File: config.mk
export PLATFORM = asap7
export DESIGN_NAME = mac_stream_acc_flat
export DESIGN_NICKNAME = d
export VERILOG_FILES = /design/src/rtl/mac_pkg.sv /design/src/rtl/mac_stream_acc_if.sv /design/src/rtl/mac_mult_stage.sv /design/src/rtl/mac_stream_acc.sv /design/src/flat_wrapper.sv
export SDC_FILE = /design/constraint.sdc
export NUM_CORES = 1
export LEC_CHECK = 0
export BUFFER_PORTS_ARGS = -buffer_cell BUFx4_ASAP7_75t_R
export CORE_ASPECT_RATIO = 0.8
export CORE_MARGIN = 0.75
export CORE_UTILIZATION = 35
export CORNER = TC
export DETAILED_ROUTE_END_ITERATION = 10
export SLEW_MARGIN = 15
export SYNTH_ARGS = -nofsm -noshare
export SYNTH_HDL_FRONTEND = slang
export SYNTH_SLANG_ARGS = --single-unit
File: constraint.sdc
# times in ps, capacitances in fF
create_clock -name clk -period 570 [get_ports clk]
set_input_delay 114 -clock clk [delete_from_list [all_inputs] [get_ports clk]]
set_output_delay 114 -clock clk [all_outputs]
set_load 3 [all_outputs]
File: src/rtl/mac_pkg.sv
// mac_pkg: shared definitions for the streaming multiply-accumulate slice.
//   DEF_A_W / DEF_B_W / DEF_ACC_W / DEF_CNT_W : default widths
//   CNT_SAT   : beat-counter saturation value for the default CNT_W
//   P_MAX_W   : width of the product field carried between stages; the
//               top slices its ACC_W low bits, so ACC_W must stay below it
//   mac_s1_t  : stage-1 payload {product, clr, last}
package mac_pkg;

   localparam int unsigned DEF_A_W   = 4;
   localparam int unsigned DEF_B_W   = 4;
   localparam int unsigned DEF_ACC_W = 16;
   localparam int unsigned DEF_CNT_W = 8;

   localparam int unsigned CNT_SAT = (1 << DEF_CNT_W) - 1;

   // Fixed-width product field so one payload type serves every width
   // configuration; the unused upper bits are constant zero.
   localparam int unsigned P_MAX_W = 32;

   typedef struct packed {
      logic [P_MAX_W-1:0] product;
      logic               clr;
      logic               last;
   } mac_s1_t;

endpackage

File: src/rtl/mac_stream_acc_if.sv
// mac_stream_acc_if: operand-in / result-out handshake bundle.
//   in_valid/in_ready, in_a, in_b, in_clr, in_last : operand beat channel
//   out_valid/out_ready, out_acc, out_ovf, out_cnt : group result channel
//   master : operand producer / result consumer
//   slave  : the accumulator engine
interface mac_stream_acc_if import mac_pkg::*; #(
   parameter int unsigned A_W   = DEF_A_W,
   parameter int unsigned B_W   = DEF_B_W,
   parameter int unsigned ACC_W = DEF_ACC_W,
   parameter int unsigned CNT_W = DEF_CNT_W
);

   logic             in_valid;
   logic             in_ready;
   logic [A_W-1:0]   in_a;
   logic [B_W-1:0]   in_b;
   logic             in_clr;
   logic             in_last;
   logic             out_valid;
   logic             out_ready;
   logic [ACC_W-1:0] out_acc;
   logic             out_ovf;
   logic [CNT_W-1:0] out_cnt;

   modport master (
      output in_valid, in_a, in_b, in_clr, in_last, out_ready,
      input  in_ready, out_valid, out_acc, out_ovf, out_cnt
   );

   modport slave (
      input  in_valid, in_a, in_b, in_clr, in_last, out_ready,
      output in_ready, out_valid, out_acc, out_ovf, out_cnt
   );

endinterface

File: src/rtl/mac_mult_stage.sv
// mac_mult_stage: registered unsigned A_W x B_W multiplier, stage 1.
//   clk, rst_n : clock, synchronous active-low reset
//   en         : pipeline advance (low = frozen)
//   in_valid   : beat accepted this cycle
//   a, b       : operands
//   clr, last  : group flags travelling with the product
//   s1_valid   : stage-1 register holds a beat
//   s1         : product (zero-extended) and flags
module mac_mult_stage import mac_pkg::*; #(
   parameter int unsigned A_W = DEF_A_W,
   parameter int unsigned B_W = DEF_B_W
) (
   input  logic           clk,
   input  logic           rst_n,
   input  logic           en,
   input  logic           in_valid,
   input  logic [A_W-1:0] a,
   input  logic [B_W-1:0] b,
   input  logic           clr,
   input  logic           last,
   output logic           s1_valid,
   output mac_s1_t        s1
);

   localparam int unsigned PW = A_W + B_W;

   logic [PW-1:0] prod;

   assign prod = PW'(a) * PW'(b);

   always_ff @(posedge clk) begin
      if (!rst_n) begin
         s1_valid <= 1'b0;
         s1       <= '0;
      end else if (en) begin
         s1_valid <= in_valid;
         if (in_valid) begin
            s1.product <= P_MAX_W'(prod);
            s1.clr     <= clr;
            s1.last    <= last;
         end
      end
   end

endmodule

File: src/rtl/mac_stream_acc.sv
// mac_stream_acc: pipelined multiply-accumulate over grouped operand beats.
//   clk   : clock, rising edge
//   rst_n : synchronous active-low reset
//   bus   : mac_stream_acc_if.slave (operand beats in, group results out)
// Stage 1 (mac_mult_stage) registers a*b; stage 2 accumulates and, on a
// last beat, loads the registered result. Whole pipe stalls while a result
// waits for out_ready. Requires A_W+B_W <= ACC_W < mac_pkg::P_MAX_W.
// Build option MAC_ACC_SATURATE_EN: clamp the group sum at 2^ACC_W-1 on
// carry instead of wrapping.
module mac_stream_acc import mac_pkg::*; #(
   parameter int unsigned A_W   = DEF_A_W,
   parameter int unsigned B_W   = DEF_B_W,
   parameter int unsigned ACC_W = DEF_ACC_W,
   parameter int unsigned CNT_W = DEF_CNT_W
) (
   input logic             clk,
   input logic             rst_n,
   mac_stream_acc_if.slave bus
);

   logic             en;
   logic             accept;
   logic             s1_valid;
   mac_s1_t          s1;

   logic [ACC_W-1:0] acc;
   logic             ovf;
   logic [CNT_W-1:0] cnt;
   logic             open;      // a group is in progress (no last seen yet)

   logic [ACC_W-1:0] p;
   logic [ACC_W-1:0] base;
   logic             new_grp;
   logic [ACC_W:0]   sum;
   logic [ACC_W-1:0] acc_nxt;
   logic             ovf_nxt;
   logic [CNT_W-1:0] cnt_nxt;
   logic             fire;
   logic             unused_p_hi;

   logic             out_valid_q;
   logic [ACC_W-1:0] out_acc_q;
   logic             out_ovf_q;
   logic [CNT_W-1:0] out_cnt_q;

   assign en     = !(out_valid_q && !bus.out_ready);
   assign accept = bus.in_valid && en;

   mac_mult_stage #(
      .A_W (A_W),
      .B_W (B_W)
   ) u_mult (
      .clk      (clk),
      .rst_n    (rst_n),
      .en       (en),
      .in_valid (accept),
      .a        (bus.in_a),
      .b        (bus.in_b),
      .clr      (bus.in_clr),
      .last     (bus.in_last),
      .s1_valid (s1_valid),
      .s1       (s1)
   );

   assign unused_p_hi = |s1.product[P_MAX_W-1:ACC_W];

   always_comb begin
      p       = s1.product[ACC_W-1:0];
      // Reset clears 'open', so the first beat afterwards starts a group.
      new_grp = s1.clr || !open;
      base    = new_grp ? '0 : acc;
      sum     = {1'b0, base} + {1'b0, p};
      ovf_nxt = sum[ACC_W] || (!new_grp && ovf);
`ifdef MAC_ACC_SATURATE_EN
      acc_nxt = sum[ACC_W] ? '1 : sum[ACC_W-1:0];
`else
      acc_nxt = sum[ACC_W-1:0];
`endif
      if (new_grp)
         cnt_nxt = CNT_W'(1);
      else if (&cnt)
         cnt_nxt = cnt;
      else
         cnt_nxt = cnt + 1'b1;
      fire    = s1_valid && s1.last;
   end

   always_ff @(posedge clk) begin
      if (!rst_n) begin
         acc         <= '0;
         ovf         <= 1'b0;
         cnt         <= '0;
         open        <= 1'b0;
         out_valid_q <= 1'b0;
         out_acc_q   <= '0;
         out_ovf_q   <= 1'b0;
         out_cnt_q   <= '0;
      end else if (en) begin
         if (s1_valid) begin
            acc  <= acc_nxt;
            ovf  <= ovf_nxt;
            cnt  <= cnt_nxt;
            open <= !s1.last;
         end
         // en implies any held result is being consumed this edge.
         out_valid_q <= fire;
         if (fire) begin
            out_acc_q <= acc_nxt;
            out_ovf_q <= ovf_nxt;
            out_cnt_q <= cnt_nxt;
         end
      end
   end

   assign bus.in_ready  = en;
   assign bus.out_valid = out_valid_q;
   assign bus.out_acc   = out_acc_q;
   assign bus.out_ovf   = out_ovf_q;
   assign bus.out_cnt   = out_cnt_q;

endmodule

File: src/flat_wrapper.sv
// flat-port wrapper written by rule: the top's interface ports become plain ports
module mac_stream_acc_flat import mac_pkg::*;
#(
   parameter int unsigned A_W   = DEF_A_W,
   parameter int unsigned B_W   = DEF_B_W,
   parameter int unsigned ACC_W = DEF_ACC_W,
   parameter int unsigned CNT_W = DEF_CNT_W
)
  (clk, rst_n, bus_in_valid, bus_in_a, bus_in_b, bus_in_clr, bus_in_last, bus_out_ready, bus_in_ready, bus_out_valid, bus_out_acc, bus_out_ovf, bus_out_cnt);
  mac_stream_acc_if #(.A_W(A_W), .B_W(B_W), .ACC_W(ACC_W), .CNT_W(CNT_W)) bus_i ();
  input logic clk;
  input logic rst_n;
  input wire logic [$bits(bus_i.in_valid)-1:0] bus_in_valid;
  input wire logic [$bits(bus_i.in_a)-1:0] bus_in_a;
  input wire logic [$bits(bus_i.in_b)-1:0] bus_in_b;
  input wire logic [$bits(bus_i.in_clr)-1:0] bus_in_clr;
  input wire logic [$bits(bus_i.in_last)-1:0] bus_in_last;
  input wire logic [$bits(bus_i.out_ready)-1:0] bus_out_ready;
  output wire logic [$bits(bus_i.in_ready)-1:0] bus_in_ready;
  output wire logic [$bits(bus_i.out_valid)-1:0] bus_out_valid;
  output wire logic [$bits(bus_i.out_acc)-1:0] bus_out_acc;
  output wire logic [$bits(bus_i.out_ovf)-1:0] bus_out_ovf;
  output wire logic [$bits(bus_i.out_cnt)-1:0] bus_out_cnt;
  assign bus_i.in_valid = bus_in_valid;
  assign bus_i.in_a = bus_in_a;
  assign bus_i.in_b = bus_in_b;
  assign bus_i.in_clr = bus_in_clr;
  assign bus_i.in_last = bus_in_last;
  assign bus_i.out_ready = bus_out_ready;
  assign bus_in_ready = bus_i.in_ready;
  assign bus_out_valid = bus_i.out_valid;
  assign bus_out_acc = bus_i.out_acc;
  assign bus_out_ovf = bus_i.out_ovf;
  assign bus_out_cnt = bus_i.out_cnt;
  mac_stream_acc #(.A_W(A_W), .B_W(B_W), .ACC_W(ACC_W), .CNT_W(CNT_W)) u_core (.clk(clk), .rst_n(rst_n), .bus(bus_i));
endmodule
==> Word level (Yosys, flattened, before mapping) <==
Cells that the tools add are included.
{ "word_totals": {"reg_bits": 63, "inputBits": 14, "word_cells": 34} }
{ "op_classes": {"addsub": 2, "n_mul": 1, "mux": 3, "n_bitwise": 1, "reduce_logical": 15} }
{ "ops": {"columns": ["op", "n"], "rows": [
  ["$add A16 B8 Y17", 1],
  ["$mux W16", 1],
  ["$mux W8", 2],
  ["$add A8 B1 Y8 const B", 1],
  ["$mul A4 B4 Y8", 1],
  ["$reduce_and A8 Y1", 1],
  ["$reduce_and A2 Y1", 3],
  ["$logic_not A1 Y1", 5],
  ["$logic_and A1 B1 Y1", 4],
  ["$logic_or A1 B1 Y1", 2],
  ["$not A1 Y1", 1]
]} }

==> Longest topological paths before layout <==
Gate-level depths: netlist (run 1).
{ "depth": {"word_depth": 5, "depth_mapped": 12, "depth_no_buf": 11} }

==> Hierarchy <==
Synthesis (run 1) repeated with hierarchy kept, for this count alone.
{ "hier_totals": {"cells_unflattened": 694, "area_unflattened_um2": 81.313} }
{ "by_module_without_submodules": {"columns": ["module", "instances", "cells_each", "area_per_inst_um2"], "rows": [
  ["mac_stream_acc", 1, 537, 63.525],
  ["mac_mult_stage", 1, 157, 17.788]
]} }

==> Least setup slack after synthesis (run 1) <==
No wires, ideal clock.
{ "synth_timing": {"path_type": "input port to flip-flop", "startpoint": "input port bus_in_a[0]", "endpoint": "register, netlist name u_core.u_mult.s1[8]", "t_arrival_ps": 472.7, "required_time_ps": 564.1, "slack_ps": 91.4, "stages": 11, "n_path_buf": 1, "path_cell_list": "BUFx2 > AND2x2 > XNOR2x2 > XNOR2x2 > FAx1 > INVx1 > FAx1 > MAJx2 > OAI22x1 > XNOR2x2 > OA21x2"} }
{ "synth_via": {"elab_chain_len": 1} }
{ "synth_rtl": {"columns": ["item", "line_no", "source"], "rows": [
  ["from (decl)", "flat_wrapper.sv:14", "input wire logic [$bits(bus_i.in_a)-1:0] bus_in_a;"],
  ["$mul A4 B4 Y8", "mac_mult_stage.sv:29", "assign prod = PW'(a) * PW'(b);"]
]} }
No other way between the ends.
A chain may end at the register's enable or synchronous reset.

==> Worst setup path in the final report (run 1) <==
{ "layout_timing": {"startpoint": "register, netlist name u_core.u_mult.s1[1]", "endpoint": "register u_core.ovf"} }
{ "layout_via": {"elab_chain_len": 4, "elab_cells_between_ends": 6, "cone_classes": "1 x add/sub; 1 x mux; 4 x reduce/logical"} }
{ "layout_rtl": {"columns": ["item", "line_no", "source"], "rows": [
  ["$logic_or A1 B1 Y1 (*)", "mac_stream_acc.sv:70", "new_grp = s1.clr || !open;"],
  ["$mux W16 / $logic_not A1 Y1 (equally long branches)", "mac_stream_acc.sv:71, mac_stream_acc.sv:73", null],
  ["$add A16 B8 Y17 / $logic_and A1 B1 Y1 (equally long branches)", "mac_stream_acc.sv:72, mac_stream_acc.sv:73", null],
  ["$logic_or A1 B1 Y1 (*)", "mac_stream_acc.sv:73", "ovf_nxt = sum[ACC_W] || (!new_grp && ovf);"],
  ["to (signal assigned)", "mac_stream_acc.sv:101", "ovf <= ovf_nxt;"],
  ["to (decl)", "mac_stream_acc.sv:27", "logic ovf;"]
]} }
Every way passes the cells marked *; elsewhere a longest branch is shown, timed or not.

==> impl_metrics.toml, run 1 <==
[die]
die_ar_sq_um = 214
floorplan.core_area_sq_um = 170
io_pins = 41
floorplan.initialDensity_pct = 35.5
row_count = 43
chipWidth_microns = 16.2
dieHeight_microns = 13.2

[sta]
timing.final.hold_violations = 0
final_setup_violation_count = 0
worst_path_setup_slack_after_routing_ps = 127
rsz_0062_raised_after_global_routing = "false"
period_minus_slack_ps = 443
fmaxAchievable_mhz = 2260
finalMaxSlewViolations = 0
timing.final.crit_share_pct = 77.8
setup_skew_ps = 3.97
worst_hold_slack_ps = 65.0
setup_tns_ps = 0
worst_slew_pin_slew_ps = 140
slew_headroom_pct = 56.2

[critical_path]
cp.arrival_ps = 493
cp-end-kind = "register"
critPathMaxFanout = 10
r2r_slack_ps = 127
worst_setup_path_start_kind = "register"
timing_worst_setup_path_type = "register to register"
worstPathRequired_ps = 620

[route]
drt-wirelength-per-cell_microns = 1.88
number_of_routed_nets_with_antenna_violations = 0
postRouteWirelength_mm = 1.15
first_iter_violations = 109
drt_first_pass_iters = 4
vias_per_cell = 7.15
dr_total_vias = 4360
drt_drc_violations_left = 0

[placement]
numPortBuffers = 40
numPlacedInstances = 594
detailed_place_hpwl_microns = 808
preCtsSetupSlack_ps = 68.3
gp_congestion = 0.553

[logic_synthesis]
number_of_synthesized_register_bits = 63
synthesis.instances = 493
synth_cell_types = 37
synth_seq_area_share_pct = 30.4
synth_xor_area_share_pct = 6.43
compound_gate_portion_of_the_synthesized_area_pct = 25.9
syn_nets = 512
ys_warn_count = 1
syn_area_per_cell_sq_um = 0.122
adder_and_majority_cell_fraction_of_the_synthesized_area_pct = 3.87
synth_comb_area_leader = "compound AO/OA/AOI/OAI gates"
synth-simple-area-share_pct = 25.1
mappedNetlistArea_sq_um = 60.3

[clocking]
hold_buffers = 0
worst_setup_hold_path_clk_slew_ps = 20
insertion_delay_ps = 63
cts-resized-gates = 0
max-clock-path-buffers = 2
post-cts-setup-buffer-count = 0
cell_at_the_root_of_the_clock_tree = "BUFx4_ASAP7_75t_R"
tritoncts.num_buffers = 9
tritoncts = "built"
cts-htree-levels = 3
clock_sinks = 63

[pwr]
ir_worst_vdd_mv = 1.82
leakagePower_uw = 0.0629
pwr_density_nw_per_um2 = 4690

[finish]
syn_to_final_growth_pct = 10.9
layout.filler_cells = 840
finalNetCount = 538
layout.cells.non_filler = 610
diodes = 0
drive_gt1_share_pct = 39.9
commonest_cells_after_routing_fill_and_taps_aside = "63 x DFFHQNx1_ASAP7_75t_R, 59 x INVx1_ASAP7_75t_R, 49 x BUFx4_ASAP7_75t_R"
post-route-util_pct = 39.4
most_common_cell_after_layout_fill_and_taps_aside = "DFFHQNx1_ASAP7_75t_R"

[global_routing]
first_global_vias = 4133
track_usage_pct = 6.75
grt_overflow = 0
maximum_number_of_pins_on_one_net_before_global_route_repair = 64
grt_first_pass_wirelength_mm = 1.91

[outcome]
run_status = "completed"

[min_path]
worstHoldPathType = "register to register"

[flow_run]
drv_cap = 0
cells in the mapped netlist (all sizes together):
| cell | count | share of area [%] |
|---|---|---|
| DFFHQN | 63 | 30 |
| AND4 | 10 | 1.7 |
| AO221 | 3 | 0.72 |
| BUF | 30 | 3.8 |
| OA211 | 37 | 7.2 |
| AND3 | 20 | 2.9 |
| MAJ | 10 | 2.2 |
| XNOR2 | 19 | 5.1 |
| OR5 | 6 | 1.2 |
| OR4 | 14 | 2.4 |
| AND2 | 23 | 3.3 |
| XOR2 | 5 | 1.3 |
| OA33 | 1 | 0.24 |
| AOI22 | 1 | 0.24 |
| NOR3 | 1 | 0.27 |
| NOR2 | 20 | 2.9 |
| AOI21 | 8 | 1.5 |
| NAND2 | 40 | 5.8 |
| AOI211 | 1 | 0.29 |
| OAI22 | 4 | 0.97 |
| AO32 | 5 | 0.97 |
| AO21 | 26 | 3.8 |
| OR2 | 15 | 2.2 |
| AO22 | 1 | 0.22 |
| OR3 | 17 | 2.5 |
| AO31 | 1 | 0.39 |
| INV | 61 | 4.5 |
| OAI21 | 10 | 1.9 |
| FA | 5 | 1.7 |
| OA21 | 29 | 4.9 |
| OA31 | 7 | 2.5 |
worst max-delay path, cell delays in order, from the launching register on:
cell,delay (ps)
DFFHQNx1_ASAP7_75t_R,94
NAND2x1_ASAP7_75t_R,22
OR3x1_ASAP7_75t_R,42
FAx1_ASAP7_75t_R,47
OR2x2_ASAP7_75t_R,34
AOI211x1_ASAP7_75t_R,27
OA31x2_ASAP7_75t_R,45
OR4x2_ASAP7_75t_R,60
OAI22x1_ASAP7_75t_R,22
OA211x2_ASAP7_75t_R,31
flip-flops by register name, summed over array words and instances, names as in the netlist:
register and count:
u_core.bus.out_acc 16, u_core.u_mult.s1_valid 1, u_core.u_mult.s1 10, u_core.bus.out_valid 1
u_core.cnt 8, u_core.open 1, u_core.bus.out_ovf 1, u_core.ovf 1
u_core.acc 16, u_core.bus.out_cnt 8
cell type report:
| type | instances | area [sq um] | share of cell area, % |
|---|---|---|---|
| clock buffer | 15 | 1.79 | 2.68 |
| inverter | 61 | 2.70 | 4.03 |
| multi-input combinational | 339 | 37.0 | 55.2 |
| sequential | 63 | 18.4 | 27.4 |
| timing repair buffer | 45 | 4.52 | 6.75 |
| tap | 86 | 2.51 | 3.75 |
| clock inverter | 1 | 0.0729 | 0.109 |
per-stage QoR:
step	total power (uW)	instance area [sq um]
2_1_floorplan	205	60.3
3_3_place_gp	214	65.1
3_5_place_dp	215	65.1
4_1_cts	316	67.0
5_1_grt	324	67.0
6_report	314	67.0
power breakdown:
group,leakage [uW],total (uW),switching (uW),internal [uW]
Combinational,0.0465,64.7,32.7,31.9
Sequential,0.0140,145,6.84,138
Clock,0.00234,105,47.1,57.4
Total,0.0629,314,86.7,227
cell families (layout without fill, tap and decap cells):
kind of cell / Yosys count / after routing
buffers and inverters: 91 / 122
XOR/XNOR: 24 / 24
AND/OR/NAND/NOR: 166 / 166
AO/OA/AOI/OAI: 134 / 134
flip-flops: 63 / 63
adder cells (fa/ha/maj): 15 / 15
routing by layer:
layer	GRT usage (%)	wire length [microns]	vias up
M3	13.3	540	143
M2	15.4	513	2433
M5	1.28	20	0
M7	0	0	-
M4	2.90	72	35
M1	-	-	1749
M6	0	0	0
final timing paths:
kind,start,to,cells past startpoint
setup reg to reg,u_core.u_mult.s1[1],u_core.ovf,9
setup / recovery,u_core.u_mult.s1[1],u_core.ovf,9
hold / removal,u_core.bus.out_acc[13],u_core.bus.out_acc[13],2
hold reg to reg,u_core.bus.out_acc[13],u_core.bus.out_acc[13],2
No activity file was read; power rests on OpenSTA's default activity.
==> inputs of run 2 (changes only) <==
==> constraint.sdc (replaced) <==
# times in ps, capacitances in fF
create_clock -name clk -period 400 [get_ports clk]
set_input_delay 80 -clock clk [delete_from_list [all_inputs] [get_ports clk]]
set_output_delay 80 -clock clk [all_outputs]
set_load 3 [all_outputs]
==> run 2 against run 1 <==
Against the previous run: final cell count increased by 4.4%; fmax grew 12%; cell area increased by 4.2%; combinational power up 58%; sequential power rose by 41%; non-clock buffer count is 27 higher; first-iteration DRC count increased by 11%; clock power increased by 59%; worst setup slack worse by 120 ps; worst hold slack lost 9.6 ps; wire length is 9.0% higher; die area is the same; critical endpoint is now u_core.acc[15]; largest cell class unchanged; highest routed layer unchanged.
==> impl_metrics.toml, run 2 (synthesis gave the netlist of run 1 again) <==
[outcome]
run_status = "completed"

[critical_path]
worst_setup_path_start_kind = "register"
cp.arrival_ps = 454
critPathMaxFanout = 4
timing_worst_setup_path_type = "register to register"
r2r-start = "u_core.open"
r2r_slack_ps = 4
cp-end-kind = "register"
worstPathRequired_ps = 458
reg2regPathDepth = 10
crit-reg2reg-capture = "u_core.acc[15]"

[die]
die_ar_sq_um = 214
dieHeight_microns = 13.2
io_pins = 41
row_count = 43
floorplan.core_area_sq_um = 170
floorplan.initialDensity_pct = 35.5
chipWidth_microns = 16.2

[route]
drt_drc_violations_left = 0
postRouteWirelength_mm = 1.25
dr_total_vias = 4608
first_iter_violations = 121
drt-wirelength-per-cell_microns = 1.96
number_of_routed_nets_with_antenna_violations = 0
drt_first_pass_iters = 4
vias_per_cell = 7.23

[clocking]
hold_buffers = 0
insertion_delay_ps = 62
worst_setup_hold_path_clk_slew_ps = 21
cell_at_the_root_of_the_clock_tree = "BUFx4_ASAP7_75t_R"
cts-htree-levels = 3
max-clock-path-buffers = 2
tritoncts = "built"
clock_sinks = 63
tritoncts.num_buffers = 9

[sta]
final_setup_violation_count = 0
fmaxAchievable_mhz = 2520
slew_headroom_pct = 60.2
worst_hold_slack_ps = 55.4
period_minus_slack_ps = 396
rsz_0062_raised_after_global_routing = "true"
timing.final.crit_share_pct = 99.1
finalMaxSlewViolations = 0
timing.final.hold_violations = 0
setup_skew_ps = 3.95
worst_path_setup_slack_after_routing_ps = 3.68
worst_slew_pin_slew_ps = 127

[flow_run]
drv_cap = 0

[pwr]
power.total_uw = 474
ir_worst_vdd_mv = 1.76
pwr_density_nw_per_um2 = 6790
leakagePower_uw = 0.0675

[placement]
preCtsSetupSlack_ps = -47.2
numPortBuffers = 40
detailed_place_hpwl_microns = 887
postPlaceCellArea_sq_um = 67.3
gp_congestion = 0.577

[min_path]
hold_start = "bus_in_last"
timing.hold.worst_endpoint = "u_core.u_mult.s1[0]"
holdPathStages = 2
worstHoldPathType = "input pin to register"

[finish]
post-route-util_pct = 41.1
syn_to_final_growth_pct = 15.6
multi_input_comb_area_sq_um = 37.1
finalNetCount = 565
final_std_cell_area_no_fill_sq_um = 69.8
diodes = 0
drive_gt1_share_pct = 43.2
commonest_cells_after_routing_fill_and_taps_aside = "63 x DFFHQNx1_ASAP7_75t_R, 59 x INVx1_ASAP7_75t_R, 49 x BUFx4_ASAP7_75t_R"
most_common_cell_after_layout_fill_and_taps_aside = "DFFHQNx1_ASAP7_75t_R"
final-seq-area_sq_um = 18.4
layout.filler_cells = 843

[global_routing]
grt_first_pass_wirelength_mm = 2.02
first_global_vias = 4172
grt_overflow = 0
track_usage_pct = 7.18
maximum_number_of_pins_on_one_net_before_global_route_repair = 64
[run 2: changes by cell type in the layout (fill, tap and decap cells not counted), sizes merged]
| cell | before | now |
|---|---|---|
| BUF | 60 | 88 |
| INV | 62 | 61 |
[run 2: metal layers]
metal  up-vias  global-route usage (%)  routed length (microns)
M1        1805                       -                        -
M2        2518                    18.6                      560
M3         245                    12.5                      548
M4          40                    2.42                      108
M5           0                    1.78                       31
M6           0                       0                        0
M7           -                       0                        0
[run 2: final cells by class]
cell class / instances / share of cell area (%)
multi-input cells: 339 / 53.2
repair buffers: 72 / 9.95
clock buffers: 16 / 3.07
inverters: 61 / 3.87
well taps: 86 / 3.59
flip-flops and latches: 63 / 26.3
[run 2: metrics by stage]
step / setup TNS, ps / std cells
6_report: 0 / 637
3_3_place_gp: -152 / 617
2_1_floorplan: -91.2 / 493
5_1_grt: -15.2 / 637
3_5_place_dp: -186 / 617
4_1_cts: 0 / 634
[run 2: repair_timing]
item,in CTS,in global routing
setup buffers,1,3
cloned,0,0
resized for setup,0,1
setup endpoints to repair,2,10
pin swaps,2,7
[run 2: where the power goes]
group / switching [uW] / internal (uW) / leakage, uW
registers: 8.84 / 196 / 0.0140
clock network: 67.6 / 99.8 / 0.00281
logic: 50.2 / 51.4 / 0.0507
[run 2: worst max-delay path by stage]
stage | from | cells past startpoint | endpoint
finish | u_core.open | 10 | u_core.acc[15]
global route | u_core.open | 10 | u_core.acc[15]
CTS | u_core.open | 10 | u_core.ovf
detailed placement | bus_in_a[2] | 12 | u_core.u_mult.s1[9]
global placement | bus_in_a[2] | 12 | u_core.u_mult.s1[9]
floorplan | bus_in_a[0] | 12 | u_core.u_mult.s1[9]
[run 2: worst max-delay path: stages (launching register included)]
cell	delay, ps
DFFHQNx1_ASAP7_75t_R	62
INVx2_ASAP7_75t_R	18
NAND2x2_ASAP7_75t_R	11
OR3x1_ASAP7_75t_R	35
FAx1_ASAP7_75t_R	43
FAx1_ASAP7_75t_R	41
OR5x1_ASAP7_75t_R	63
AO21x2_ASAP7_75t_R	36
OR4x1_ASAP7_75t_R	39
OA21x2_ASAP7_75t_R	20
OA21x2_ASAP7_75t_R	24
